## config.mk

```make
export PLATFORM = asap7
export DESIGN_NAME = seg_scan_ctrl_flat
export DESIGN_NICKNAME = d
export VERILOG_FILES = /design/src/rtl/seg_scan_if.sv /design/src/rtl/seg_scan_ctrl.sv /design/src/flat_wrapper.sv
export SDC_FILE = /design/constraint.sdc
export NUM_CORES = 1
export LEC_CHECK = 0
export BUFFER_PORTS_ARGS = -buffer_cell BUFx4_ASAP7_75t_R
export CORE_MARGIN = 2
export CORE_UTILIZATION = 25
export CORNER = BC
export CTS_BUF_LIST = BUFx8_ASAP7_75t_R
export CTS_CLUSTER_DIAMETER = 25
export DETAILED_ROUTE_END_ITERATION = 6
export PLACE_DENSITY = 0.45
export SYNTH_ARGS = -nofsm -noshare
export SYNTH_HDL_FRONTEND = slang
export SYNTH_SLANG_ARGS = --single-unit
```

## constraint.sdc

```tcl
# times in ps, capacitances in fF
create_clock -name clk -period 900 [get_ports clk]
set_clock_uncertainty 5 [all_clocks]
set_input_delay 270 -clock clk [delete_from_list [all_inputs] [get_ports clk]]
set_output_delay 270 -clock clk [all_outputs]
set_load 0.5 [all_outputs]
```

## src/rtl/seg_scan_if.sv

```systemverilog
// Bundle of control, data and display signals between a host and the
// multiplexed 7-segment scan controller.
`timescale 1ns/1ps
interface seg_scan_if #(
  parameter int NUM_DIGITS = 4
);
  logic                    en;
  logic                    load;
  logic [4*NUM_DIGITS-1:0] data_in;
  logic [NUM_DIGITS-1:0]   dp_in;
  logic                    lz_en;
  logic [3:0]              bcd;
  logic [NUM_DIGITS-1:0]   an;
  logic                    dp_n;
  logic                    pending;
  logic                    frame_done;

  // Host side: supplies data and control, observes the display lines.
  modport master (
    output en, load, data_in, dp_in, lz_en,
    input  bcd, an, dp_n, pending, frame_done
  );

  // Controller side.
  modport slave (
    input  en, load, data_in, dp_in, lz_en,
    output bcd, an, dp_n, pending, frame_done
  );
endinterface

```

## src/rtl/seg_scan_ctrl.sv

```systemverilog
// Time-multiplexed scan controller for a common-anode 7-segment display.
// One shared BCD decoder is fed digit by digit; anodes and decimal point
// are active low. New data is staged in a pending register and only
// committed at a frame wrap (or while idle) so a frame is never torn.
`timescale 1ns/1ps
module seg_scan_ctrl #(
  parameter int NUM_DIGITS   = 4,
  parameter int REFRESH_DIV  = 50000,
  parameter int GUARD_CYCLES = 2
) (
  input logic       clk,
  input logic       rst_n,
  seg_scan_if.slave bus
);

  localparam int IW    = $clog2(NUM_DIGITS);
  localparam int PW    = $clog2(REFRESH_DIV + 1);
  localparam int GW    = $clog2(GUARD_CYCLES + 2);
  localparam int GLAST = (GUARD_CYCLES > 0) ? GUARD_CYCLES - 1 : 0;

  localparam logic [IW-1:0] IDX_LAST = IW'(NUM_DIGITS - 1);
  localparam logic [PW-1:0] PRE_LAST = PW'(REFRESH_DIV - 1);
  localparam logic [GW-1:0] GRD_LAST = GW'(GLAST);

  typedef enum logic [1:0] {OFF, DRIVE, GUARD} state_t;

  state_t                  state_reg, state_next;
  logic [IW-1:0]           idx_reg, idx_next;
  logic [PW-1:0]           pre_reg, pre_next;
  logic [GW-1:0]           grd_reg, grd_next;
  logic [NUM_DIGITS-1:0]   an_reg, an_next;
  logic [3:0]              bcd_reg, bcd_next;
  logic                    dp_n_reg, dp_n_next;
  logic                    frame_done_reg;

  logic [4*NUM_DIGITS-1:0] disp_data_reg, pend_data_reg;
  logic [NUM_DIGITS-1:0]   disp_dp_reg, pend_dp_reg;
  logic                    pending_reg;

  logic                    wrap;
  logic                    commit;
  logic [4*NUM_DIGITS-1:0] eff_data;
  logic [NUM_DIGITS-1:0]   eff_dp;
  logic [NUM_DIGITS-1:0]   digit_zero;
  logic [NUM_DIGITS-1:0]   blank;
  logic [IW-1:0]           sel;
  logic                    show;
  logic                    light;

  // The wrap edge is the terminal count of the last digit while enabled.
  assign wrap   = bus.en && (state_reg == DRIVE) && (pre_reg == PRE_LAST) &&
                  (idx_reg == IDX_LAST);
  assign commit = wrap || ((state_reg == OFF) && pending_reg);

  // Digit values visible after this edge: the pending copy if it commits now.
  assign eff_data = commit ? pend_data_reg : disp_data_reg;
  assign eff_dp   = commit ? pend_dp_reg   : disp_dp_reg;

  // A digit counts as "empty" only if its value and its decimal point are 0.
  genvar gi;
  generate
    for (gi = 0; gi < NUM_DIGITS; gi++) begin : g_zero
      assign digit_zero[gi] = (eff_data[4*gi +: 4] == 4'd0) && !eff_dp[gi];
    end
  endgenerate

  // Leading-zero mask: blank digit i>0 when it and everything above is empty.
  always_comb begin
    logic zero_run;
    zero_run = 1'b1;
    blank    = '0;
    for (int i = NUM_DIGITS - 1; i >= 1; i--) begin
      zero_run = zero_run & digit_zero[i];
      blank[i] = bus.lz_en & zero_run;
    end
  end

  // Scan FSM next state plus the registered display outputs.
  always_comb begin
    state_next = state_reg;
    idx_next   = idx_reg;
    pre_next   = pre_reg;
    grd_next   = grd_reg;
    an_next    = an_reg;
    bcd_next   = bcd_reg;
    dp_n_next  = dp_n_reg;
    sel        = idx_reg;
    show       = 1'b0;
    light      = 1'b0;
    if (!bus.en) begin
      state_next = OFF;
      idx_next   = '0;
      pre_next   = '0;
      grd_next   = '0;
      an_next    = '1;
      dp_n_next  = 1'b1;
    end else begin
      unique case (state_reg)
        OFF: begin
          state_next = DRIVE;
          idx_next   = '0;
          pre_next   = '0;
          sel        = '0;
          show       = 1'b1;
          light      = 1'b1;
        end
        DRIVE: begin
          if (pre_reg == PRE_LAST) begin
            pre_next = '0;
            sel      = (idx_reg == IDX_LAST) ? '0 : idx_reg + 1'b1;
            idx_next = sel;
            show     = 1'b1;
            if (GUARD_CYCLES > 0) begin
              state_next = GUARD;
              grd_next   = '0;
              an_next    = '1;
            end else begin
              light = 1'b1;
            end
          end else begin
            pre_next = pre_reg + 1'b1;
          end
        end
        GUARD: begin
          if (grd_reg == GRD_LAST) begin
            state_next = DRIVE;
            pre_next   = '0;
            light      = 1'b1;
          end else begin
            grd_next = grd_reg + 1'b1;
          end
        end
        default: state_next = OFF;
      endcase
    end
    // bcd/dp_n move to the new digit together; anode only when it is lit.
    if (show) begin
      bcd_next  = eff_data[4*sel +: 4];
      dp_n_next = ~eff_dp[sel];
    end
    if (light) begin
      an_next      = '1;
      an_next[sel] = blank[sel];
    end
  end

  // FSM state, counters and output registers.
  always_ff @(posedge clk or negedge rst_n) begin
    if (!rst_n) begin
      state_reg      <= OFF;
      idx_reg        <= '0;
      pre_reg        <= '0;
      grd_reg        <= '0;
      an_reg         <= '1;
      bcd_reg        <= 4'd0;
      dp_n_reg       <= 1'b1;
      frame_done_reg <= 1'b0;
    end else begin
      state_reg      <= state_next;
      idx_reg        <= idx_next;
      pre_reg        <= pre_next;
      grd_reg        <= grd_next;
      an_reg         <= an_next;
      bcd_reg        <= bcd_next;
      dp_n_reg       <= dp_n_next;
      frame_done_reg <= wrap;
    end
  end

  // Pending/display registers; a load on a commit edge keeps pending set.
  always_ff @(posedge clk or negedge rst_n) begin
    if (!rst_n) begin
      pend_data_reg <= '0;
      pend_dp_reg   <= '0;
      disp_data_reg <= '0;
      disp_dp_reg   <= '0;
      pending_reg   <= 1'b0;
    end else begin
      if (commit) begin
        disp_data_reg <= pend_data_reg;
        disp_dp_reg   <= pend_dp_reg;
      end
      if (bus.load) begin
        pend_data_reg <= bus.data_in;
        pend_dp_reg   <= bus.dp_in;
        pending_reg   <= 1'b1;
      end else if (commit) begin
        pending_reg <= 1'b0;
      end
    end
  end

  assign bus.an         = an_reg;
  assign bus.bcd        = bcd_reg;
  assign bus.dp_n       = dp_n_reg;
  assign bus.pending    = pending_reg;
  assign bus.frame_done = frame_done_reg;

endmodule

```

## src/flat_wrapper.sv

```systemverilog
// flat-port wrapper written by rule: the top's interface ports become plain ports
module seg_scan_ctrl_flat 
#(
  parameter int NUM_DIGITS   = 4,
  parameter int REFRESH_DIV  = 50000,
  parameter int GUARD_CYCLES = 2
)
  (clk, rst_n, bus_en, bus_load, bus_data_in, bus_dp_in, bus_lz_en, bus_bcd, bus_an, bus_dp_n, bus_pending, bus_frame_done);
  seg_scan_if #(.NUM_DIGITS(NUM_DIGITS)) bus_i ();
  input logic clk;
  input logic rst_n;
  input wire logic [$bits(bus_i.en)-1:0] bus_en;
  input wire logic [$bits(bus_i.load)-1:0] bus_load;
  input wire logic [$bits(bus_i.data_in)-1:0] bus_data_in;
  input wire logic [$bits(bus_i.dp_in)-1:0] bus_dp_in;
  input wire logic [$bits(bus_i.lz_en)-1:0] bus_lz_en;
  output wire logic [$bits(bus_i.bcd)-1:0] bus_bcd;
  output wire logic [$bits(bus_i.an)-1:0] bus_an;
  output wire logic [$bits(bus_i.dp_n)-1:0] bus_dp_n;
  output wire logic [$bits(bus_i.pending)-1:0] bus_pending;
  output wire logic [$bits(bus_i.frame_done)-1:0] bus_frame_done;
  assign bus_i.en = bus_en;
  assign bus_i.load = bus_load;
  assign bus_i.data_in = bus_data_in;
  assign bus_i.dp_in = bus_dp_in;
  assign bus_i.lz_en = bus_lz_en;
  assign bus_bcd = bus_i.bcd;
  assign bus_an = bus_i.an;
  assign bus_dp_n = bus_i.dp_n;
  assign bus_pending = bus_i.pending;
  assign bus_frame_done = bus_i.frame_done;
  seg_scan_ctrl #(.NUM_DIGITS(NUM_DIGITS), .REFRESH_DIV(REFRESH_DIV), .GUARD_CYCLES(GUARD_CYCLES)) u_core (.clk(clk), .rst_n(rst_n), .bus(bus_i));
endmodule
```

==> out/metrics.cfg, run 1 <==
[status]
outcome = finished clean

[grt]
grt-ovfl-total = 0
grt_pass1_vias = 3240
grt_max_degree = 74
grt_usage_pct = 3.96
grt_pass1_wl_mm = 1.74

[worst_setup_path]
worstPathCellList = BUFx4 > NAND2x1 > OR4x1 > OR4x2 > NAND2x2 > AOI21x1 > OR5x1 > OR4x1 > AOI22x1
slowest_delay_ps = 65
path_class = primary input to register
cp_max_fo = 24
start_kind = primary input
critPathArrivalTime_ps = 572
end_kind = register
critPathMostFrequentCell = OR4x1
worstPathRequired_ps = 920
slowest_stage = NAND2x2
crit_buf_inv = 1
crit_family = simple AND/OR/NAND/NOR gates

[timing]
slew_headroom_pct = 30.9
fin_crit_ps = 552
hold_viol_final = 0
fin_setup_tns_ps = 0
slew_viol_final = 0
setup_viol = 0
grt_setup_unrepaired = false
fin_ws_ps = 348
max_freq_ghz = 1.81
layout_worst_path_cycle_share_pct = 61.3
worst-slew-pin-transition_ps = 221

[place]
pre_cts_slack_ps = 314
portBuffers = 35
hpwl_um = 790
gp_congestion = 0.538

[route]
first_pass_iters = 3
via_per_inst = 6.25
routed_wl_mm = 1.11
postRouteAntennaNets = 0
vias = 3537
route.detailed.drc = 0
drt_iter0_markers = 83
wire_per_inst_um = 1.97

[cells_and_area]
final_net_count = 480
drive_gt1_share_pct = 22.4
diodes = 0
syn_to_final_growth_pct = 19.8

[synthesis]
avgSynthCellArea_um2 = 0.150
synthesis.area_um2 = 53.3
async_reset_ff_share_pct = 100
postSynthCellCount = 355
synthFlopType = DFFASRHQNx1
yosysSeqAreaShare_pct = 52.0
synth_top_area_cell = DFFASRHQNx1
synth.area.top_cells = DFFASRHQNx1, AND3x1, AO21x1
synth_seq_cells = 73
synth.distinct_cells = 32
synth.top_cell.area_share_pct = 52.0
yosysWarnings = 1

[floorplan]
dieArea_um2 = 346
die_w_um = 18.6
fp-row-count = 53
pin_count = 36
core-area_um2 = 208
start_util_pct = 25.6
die_h_um = 18.6

[cts]
cts_tree = built
cts_buffers = 9
clockRootBuffer = BUFx8
post-cts-setup-buffers = 0
cts.clk_slew.worst_paths_ps = 12
cts.sinks = 73
cts.path.max_buffers = 2
post_cts_resize_count = 0
htreeDepth = 3
clk_latency_ps = 41
cts_hold_buf = 0

[pwr]
power_density_nw_per_um2 = 4710
leakage_nw = 29.7
ir_drop_v = 0.00109

[run]
cap_violations = 0

[worst_hold_path]
min_path_type = register to register

==> cell usage in the layout, fill, tap and decap left out, drive strengths merged, types with 12 or more instances in the layout <==
cell / count
INV: 38
AO21: 32
AND3: 41
AOI21: 23
NOR2: 25
NAND2: 12
DFFASRHQN: 73
BUF: 45
TIEHI: 73
AND2: 25
OR3: 13
==> per-layer routing <==
layer	track usage (%)	wire length [um]
M5	1.34	37
M7	0	0
M4	1.83	76
M3	7.13	514
M2	9.21	485
M6	0	0
==> cell usage after synthesis (2+ instances only) <==
master       instances
AND2x2              25
AND3x1              41
AND4x1               3
AND5x1               3
AO21x1              32
AO221x1              5
AOI21x1             23
AOI22x1              2
BUFx2               16
DFFASRHQNx1         73
INVx1               32
NAND2x1             11
NOR2x1              25
OA211x2              4
OA21x2               9
OAI21x1              7
OR2x2                9
OR3x1               13
OR4x1                7
OR5x1                2
XOR2x2               2
==> stage by stage <==
step | power [mW] | hold WS, ps | std cells | utilization, % | instance area (um^2)
finish | 0.300 | 34.5 | 566 | 30.7 | 63.8
global route | 0.312 | 35.6 | 566 | 30.7 | 63.8
CTS | 0.304 | 34.5 | 566 | 30.7 | 63.8
detailed placement | 0.203 | 34.3 | 550 | 29.7 | 61.7
global placement | 0.203 | 34.3 | 550 | 29.7 | 61.7
floorplan | 0.185 | 32.3 | 427 | - | 56.4
==> path summary, 6_finish.rpt <==
check / startpoint / end / slack, ps / cells past startpoint
min in group asynchronous: rst_n / u_core.pre_reg[12]$_DFFE_PN0P_ / 231 / 1
max in group asynchronous: rst_n / u_core.bus.an[2]$_DFFE_PN1P_ / 568 / 1
worst min register to register: u_core.bus.an[1]$_DFFE_PN1P_ / u_core.bus.an[1]$_DFFE_PN1P_ / 34 / 1
worst min-delay path: u_core.bus.an[1]$_DFFE_PN1P_ / u_core.bus.an[1]$_DFFE_PN1P_ / 34 / 1
worst max register to register: u_core.pre_reg[0]$_DFFE_PN0P_ / u_core.bus.an[1]$_DFFE_PN1P_ / 518 / 8
worst max-delay path: bus_en / u_core.bus.an[1]$_DFFE_PN1P_ / 348 / 9
==> layout make-up <==
type	instances	area, um^2
fill	1019	144
sequential	73	27.7
multi-input combinational	231	22.7
timing repair buffer	35	3.57
tie	73	3.19
tap	106	3.09
clock buffer	10	1.75
inverter	32	1.40
clock inverter	6	0.408
==> cell families (layout without fill, tap and decap cells) <==
family	after synthesis	count (layout)	synth area share, %
AOI/OAI and AO/OA	86	86	17.6
xor gates and xnor gates	3	3	0.903
buffers and inverters	50	83	5.26
DFF	73	73	52.0
other	1	73	0.0821
and+or+nand+nor	142	142	24.2
==> power by group <==
part | internal, mW | total, mW | switching [mW]
logic | 0.0347 | 0.0725 | 0.0378
registers | 0.118 | 0.128 | 0.00990
clock network | 0.0530 | 0.100 | 0.0471
Note: power is estimated with default switching activity, not from simulation.
==> run 2: changes to the inputs <==
--- a/config.mk
+++ b/config.mk
@@ -12,7 +12,7 @@
 export CTS_BUF_LIST = BUFx8_ASAP7_75t_R
 export CTS_CLUSTER_DIAMETER = 25
 export DETAILED_ROUTE_END_ITERATION = 6
-export PLACE_DENSITY = 0.45
+export PLACE_DENSITY = 0.47
 export SYNTH_ARGS = -nofsm -noshare
 export SYNTH_HDL_FRONTEND = slang
 export SYNTH_SLANG_ARGS = --single-unit
==> constraint.sdc (replaced) <==
# times in ps, capacitances in fF
create_clock -name clk -period 466 [get_ports clk]
set_clock_uncertainty 5 [all_clocks]
set_input_delay 139.8 -clock clk [delete_from_list [all_inputs] [get_ports clk]]
set_output_delay 139.8 -clock clk [all_outputs]
set_load 0.5 [all_outputs]
==> out/metrics.cfg, run 2 (same netlist as run 1, synthesis figures left out) <==
[route]
routed_wl_mm = 1.12  ; +0.99%
postRouteAntennaNets = 0  ; unchanged
vias = 3560  ; +0.65%
wl_m2_um = 481  ; -0.82%
highest-signal-layer = M5
wl_m4_um = 72  ; -5.3%
first_pass_iters = 2  ; -1
drt_iter0_markers = 92  ; +11%
via_per_inst = 6.26  ; +0.12%
route.detailed.drc = 0  ; unchanged
wl_m3_um = 537  ; +4.5%
wire_per_inst_um = 1.98  ; +0.46%

[worst_setup_path]
end_kind = register
start_kind = primary input
critPathArrivalTime_ps = 380  ; -192 ps
worstPathRequired_ps = 486  ; -434 ps
path_class = primary input to register
cp_max_fo = 14  ; -42%

[floorplan]
die_w_um = 18.6  ; unchanged
dieArea_um2 = 346  ; unchanged
fp-row-count = 53  ; unchanged
core-area_um2 = 208  ; unchanged
start_util_pct = 25.6  ; unchanged
die_h_um = 18.6  ; unchanged
pin_count = 36  ; unchanged

[cts]
cts_tree = built
cts_hold_buf = 0  ; unchanged
clockRootBuffer = BUFx8
cts.path.max_buffers = 2  ; unchanged
cts.clk_slew.worst_paths_ps = 12  ; about the same
htreeDepth = 3  ; unchanged
cts_buffers = 9  ; unchanged
post_cts_resize_count = 0  ; unchanged
cts.sinks = 73  ; unchanged
post-cts-setup-buffers = 0  ; unchanged
clk_latency_ps = 41  ; about the same

[timing]
hold_ws_ps = 34.5  ; -0.0111 ps
slew_headroom_pct = 43.0  ; +12 points
fin_crit_ps = 360
fin_setup_tns_ps = 0  ; unchanged
worst-slew-pin-transition_ps = 182  ; -38.7 ps
max_freq_ghz = 2.78
hold_viol_final = 0  ; unchanged
setup_viol = 0  ; unchanged
slew_viol_final = 0  ; unchanged
layout_worst_path_cycle_share_pct = 77.3
grt_setup_unrepaired = false
fin_ws_ps = 106  ; -243 ps

[cells_and_area]
utilization_pct = 30.8  ; +0.12 points
regArea_um2 = 27.7  ; unchanged
drive_gt1_share_pct = 22.9  ; +0.50 points
final_net_count = 483  ; +0.63%
layout_common_cells = DFFASRHQNx1, TIEHIx1, AND3x1
fillerInstances = 1019  ; unchanged
fin_area_um2 = 64.1  ; +0.39%
diodes = 0  ; unchanged
multi_input_area_um2 = 22.7  ; unchanged
syn_to_final_growth_pct = 20.3

[worst_hold_path]
min_path_type = register to register

[pwr]
pwr-share-comb_pct = 24.3  ; +0.2 points
clkPwrFrac_pct = 33.3  ; about the same
netSwitchingPower_mw = 0.191  ; +100%
leakage_nw = 30.0  ; +0.96%
seqPwrFrac_pct = 42.4  ; about the same
power_density_nw_per_um2 = 9080  ; +93%
ir_drop_v = 0.00192  ; +76%
internal-power_mw = 0.391  ; +90%
swShare_pct = 32.8  ; +1.2 points

[grt]
grt_max_degree = 74  ; unchanged
grt-ovfl-total = 0  ; unchanged
grt_usage_pct = 3.98  ; +0.021 points
grt_pass1_vias = 3246  ; +0.19%
grt_pass1_wl_mm = 1.75  ; +0.86%

[place]
gp_congestion = 0.528  ; -1.9%
portBuffers = 35  ; unchanged
dpl_cell_area_um2 = 61.9  ; +0.43%
hpwl_um = 793  ; +0.32%
pre_cts_slack_ps = 63.7  ; -250 ps

[run]
cap_violations = 0  ; unchanged

[status]
outcome = finished clean

[run 2: worst paths after layout]
kind,from,to,slack [ps],cells after the start
setup / recovery,bus_en,u_core.bus.an[1]$_DFFE_PN1P_,106,10
max in group asynchronous,rst_n,u_core.bus.dp_n$_DFFE_PN1P_,254,1
setup reg to reg,u_core.state_reg[1]$_DFFE_PN0P_,u_core.bus.an[1]$_DFFE_PN1P_,144,9
hold / removal,u_core.bus.an[1]$_DFFE_PN1P_,u_core.bus.an[1]$_DFFE_PN1P_,34,1
min in group asynchronous,rst_n,u_core.pre_reg[10]$_DFFE_PN0P_,115,1
hold reg to reg,u_core.bus.an[1]$_DFFE_PN1P_,u_core.bus.an[1]$_DFFE_PN1P_,34,1
[run 2: area by class of cell]
cell class	instances	share of cell area [%]
tap	106	4.82
clock buffer	9	2.46
inverter	32	2.18
multi-input combinational	231	35.5
timing repair buffer	38	5.98
clock inverter	7	0.887
sequential	73	43.2
tie	73	4.98
[run 2: metrics by stage]
| step | std cells | total power [mW] |
|---|---|---|
| after floorplan | 427 | 0.358 |
| after global placement | 553 | 0.392 |
| after detailed placement | 553 | 0.393 |
| after CTS | 569 | 0.587 |
| after global routing | 569 | 0.602 |
| final | 569 | 0.582 |
[run 2: routing by layer]
metal / vias up / global-route usage (%)
M2: 2054 / 9.00
M4: 26 / 1.80
M6: 0 / 0
M5: 0 / 1.27
M7: - / 0
M1: 1350 / -
M3: 130 / 7.48
[run 2: power groups by stage]
| stage | Clock (mW) | Sequential (mW) | Combinational [mW] |
|---|---|---|---|
| 6_report | 0.194 | 0.247 | 0.141 |
| 2_1_floorplan | 0 | 0.247 | 0.111 |
| 5_1_grt | 0.204 | 0.249 | 0.149 |
| 3_3_place_gp | 0 | 0.251 | 0.141 |
| 4_1_cts | 0.197 | 0.247 | 0.143 |
| 3_5_place_dp | 0 | 0.251 | 0.142 |
[run 2: critical path, cell delays in order]
cell	delay [ps]
BUFx4	21
NAND2x1	16
OR4x1	29
OR4x2	36
NAND2x2	30
BUFx3	32
AND3x1	22
OAI22x1	10
OR4x1	29
AOI22x1	11
==> run 3: changes to the inputs <==
--- a/config.mk
+++ b/config.mk
@@ -5,6 +5,7 @@
 export SDC_FILE = /design/constraint.sdc
 export NUM_CORES = 1
 export LEC_CHECK = 0
+export ABC_AREA = 1
 export BUFFER_PORTS_ARGS = -buffer_cell BUFx4_ASAP7_75t_R
 export CORE_MARGIN = 2
 export CORE_UTILIZATION = 25
@@ -12,7 +13,7 @@
 export CTS_BUF_LIST = BUFx8_ASAP7_75t_R
 export CTS_CLUSTER_DIAMETER = 25
 export DETAILED_ROUTE_END_ITERATION = 6
-export PLACE_DENSITY = 0.47
+export PLACE_DENSITY = 0.45
 export SYNTH_ARGS = -nofsm -noshare
 export SYNTH_HDL_FRONTEND = slang
 export SYNTH_SLANG_ARGS = --single-unit
==> constraint.sdc (replaced) <==
# times in ps, capacitances in fF
create_clock -name clk -period 360 [get_ports clk]
set_clock_uncertainty 5 [all_clocks]
set_input_delay 108 -clock clk [delete_from_list [all_inputs] [get_ports clk]]
set_output_delay 108 -clock clk [all_outputs]
set_load 0.5 [all_outputs]
==> out/metrics.cfg, run 3 <==
[cts]
post_cts_resize_count = 0  ; unchanged
cts.clk_slew.worst_paths_ps = 14  ; about the same
post-cts-setup-buffers = 0  ; unchanged
clockRootBuffer = BUFx8
cts.path.max_buffers = 2  ; unchanged
cts_buffers = 9  ; unchanged
cts_hold_buf = 0  ; unchanged
cts.sinks = 73  ; unchanged
htreeDepth = 3  ; unchanged
clk_latency_ps = 42  ; about the same
cts_tree = built

[pwr]
seqPwrFrac_pct = 37.7  ; -4.7 points
power_density_nw_per_um2 = 10900  ; +20%
internal-power_mw = 0.525  ; +34%
leakage_nw = 37.9  ; +26%
ir_drop_v = 0.00358  ; +86%
pwr-share-comb_pct = 29.7  ; +5.4 points
swShare_pct = 37.3  ; +4.6 points
clkPwrFrac_pct = 32.6  ; -0.7 points
netSwitchingPower_mw = 0.313  ; +64%

[synthesis]
async_reset_ff_share_pct = 100  ; unchanged
yosysSeqAreaShare_pct = 41.9  ; -10 points
synth.area.top_cells = DFFASRHQNx1, NOR2x1, NAND2x1
synth_top_area_cell = DFFASRHQNx1
avgSynthCellArea_um2 = 0.140  ; -6.6%
synth_seq_cells = 73  ; unchanged
synth.distinct_cells = 36  ; +13%
synth.top_cell.area_share_pct = 41.9  ; -10 points
post-synth-top-count-cell = DFFASRHQNx1
synthTopCellsByCount = DFFASRHQNx1, INVx1, NOR2x1
synthFlopType = DFFASRHQNx1
yosysWarnings = 1  ; unchanged
synthesis.area_um2 = 66.0  ; +24%
postSynthCellCount = 471  ; +33%

[cells_and_area]
syn_to_final_growth_pct = 16.9
drive_gt1_share_pct = 22.5  ; -0.42 points
final_net_count = 603  ; +25%
fillerInstances = 1216  ; +19%
stdcell_count = 701  ; +23%
diodes = 0  ; unchanged
utilization_pct = 30.0  ; -0.84 points
layout_common_cells = DFFASRHQNx1, TIEHIx1, INVx1

[floorplan]
die_h_um = 20.2  ; +8.9%
core-area_um2 = 257  ; +24%
pin_count = 36  ; unchanged
fp-row-count = 59  ; +11%
start_util_pct = 25.7  ; +0.039 points
die_w_um = 20.2  ; +8.9%
dieArea_um2 = 410  ; +19%

[timing]
setup_viol = 0  ; unchanged
worst-slew-pin-transition_ps = 141  ; -40.9 ps
max_freq_ghz = 3.41
slew_viol_final = 0  ; unchanged
hold_ws_ps = 32.6  ; -1.83 ps
layout_worst_path_cycle_share_pct = 81.4
hold_viol_final = 0  ; unchanged
fin_crit_ps = 293
slew_headroom_pct = 55.8  ; +13 points
fin_setup_tns_ps = 0  ; unchanged
grt_setup_unrepaired = false

[route]
postRouteAntennaNets = 0  ; unchanged
routed_wl_mm = 1.33  ; +19%
vias = 4115  ; +16%
first_pass_iters = 4  ; +2
route.detailed.drc = 0  ; unchanged
wire_per_inst_um = 1.90  ; -3.7%
via_per_inst = 5.87  ; -6.2%
drt_iter0_markers = 52  ; -43%

[worst_setup_path]
slowest_delay_ps = 63  ; +27 ps
r2r_start = u_core.pre_reg[11]$_DFFE_PN0P_
worstPathCellList = INVx2 > NOR2x1 > NAND2x1 > NOR2x1 > AOI21x1 > NOR3x2 > OAI21x1 > INVx1 > NAND2x1 > AO21x1 > AO21x1 > OAI21x1
slowest_stage = DFFASRHQNx1
crit_buf_inv = 2  ; unchanged
worstPathRequired_ps = 391  ; -95 ps
cp_max_fo = 11  ; -3
critPathArrivalTime_ps = 324  ; -56 ps
path_class = register to register
end_kind = register
timing.reg2reg.setup_slack_ps = 67  ; -77 ps
r2r_end = u_core.bus.bcd[2]$_DFFE_PN0P_
rr_worst_depth = 12  ; +3
crit_family = compound AO/OA/AOI/OAI gates
start_kind = register

[grt]
grt_usage_pct = 4.10  ; +0.11 points
grt_pass1_wl_mm = 2.14  ; +22%
grt-ovfl-total = 0  ; unchanged
grt_pass1_vias = 4030  ; +24%
grt_max_degree = 61  ; -18%

[place]
dpl.cell_count = 685  ; +24%
gp_congestion = 0.540  ; +2.3%
hpwl_mm = 1.03  ; +30%
portBuffers = 35  ; unchanged

[status]
outcome = finished clean

[worst_hold_path]
hold_depth = 1  ; unchanged
min_to = u_core.disp_dp_reg[0]$_DFF_PN0_
min_from = u_core.disp_dp_reg[0]$_DFF_PN0_
min_path_type = register to register

[run]
cap_violations = 0  ; unchanged

run 3: cell families (layout without fill, tap and decap cells):
logic type,Yosys count,after routing,share of synthesized area (%)
AND/OR/NAND/NOR,190,190,31.7
AO/OA/AOI/OAI,106,106,17.0
buffers and inverters,100,140,9.01
flip-flops,73,73,41.9
other,1,73,0.0663
XOR/XNOR,1,1,0.243
run 3: cell type report:
class | instances | area (um^2) | share of cell area, %
multi-input cells | 297 | 32.3 | 41.9
flip-flops and latches | 73 | 27.7 | 35.9
repair buffers | 43 | 4.33 | 5.61
inverters | 81 | 3.81 | 4.93
well taps | 118 | 3.44 | 4.46
tie cells | 73 | 3.19 | 4.14
clock buffers | 10 | 1.75 | 2.27
clock inverters | 6 | 0.598 | 0.775
run 3: how the worst max path moves through the flow:
stage	start	to	slack, ps	depth (start not counted)
3_3_place_gp	bus_en	u_core.bus.an[3]$_DFFE_PN1P_	36	12
6_report	u_core.pre_reg[11]$_DFFE_PN0P_	u_core.bus.bcd[2]$_DFFE_PN0P_	67	12
3_5_place_dp	bus_en	u_core.bus.an[3]$_DFFE_PN1P_	34	12
5_1_grt	u_core.pre_reg[11]$_DFFE_PN0P_	u_core.bus.bcd[2]$_DFFE_PN0P_	53	12
2_1_floorplan	bus_en	u_core.bus.an[2]$_DFFE_PN1P_	51	13
4_1_cts	u_core.pre_reg[11]$_DFFE_PN0P_	u_core.bus.bcd[2]$_DFFE_PN0P_	64	12
run 3: power by group through the flow:
stage	Combinational (mW)	Sequential, mW	Clock (mW)
after global routing	0.264	0.319	0.287
after floorplan	0.208	0.316	0
after detailed placement	0.252	0.322	0
final	0.249	0.316	0.273
after global placement	0.250	0.321	0
after CTS	0.252	0.316	0.278
run 3: per-stage QoR:
stage | setup slack (ps) | power, mW | area [um^2]
5_1_grt | 52.8 | 0.869 | 77.1
2_1_floorplan | 51.2 | 0.524 | 69.2
3_3_place_gp | 36.5 | 0.572 | 74.8
6_report | 66.8 | 0.837 | 77.1
4_1_cts | 64.1 | 0.846 | 77.1
3_5_place_dp | 33.5 | 0.573 | 74.8
run 3: metal layers:
| layer | vias to the layer above | global-route usage (%) | routed length [um] | part of all wire, % |
|---|---|---|---|---|
| M7 | - | 0 | 0 | 0 |
| M6 | 0 | 0 | 0 | 0 |
| M5 | 0 | 1.06 | 29 | 2.2 |
| M4 | 27 | 1.49 | 74 | 5.6 |
| M3 | 110 | 8.48 | 678 | 51 |
| M2 | 2361 | 8.84 | 552 | 41 |
| M1 | 1617 | - | - | - |
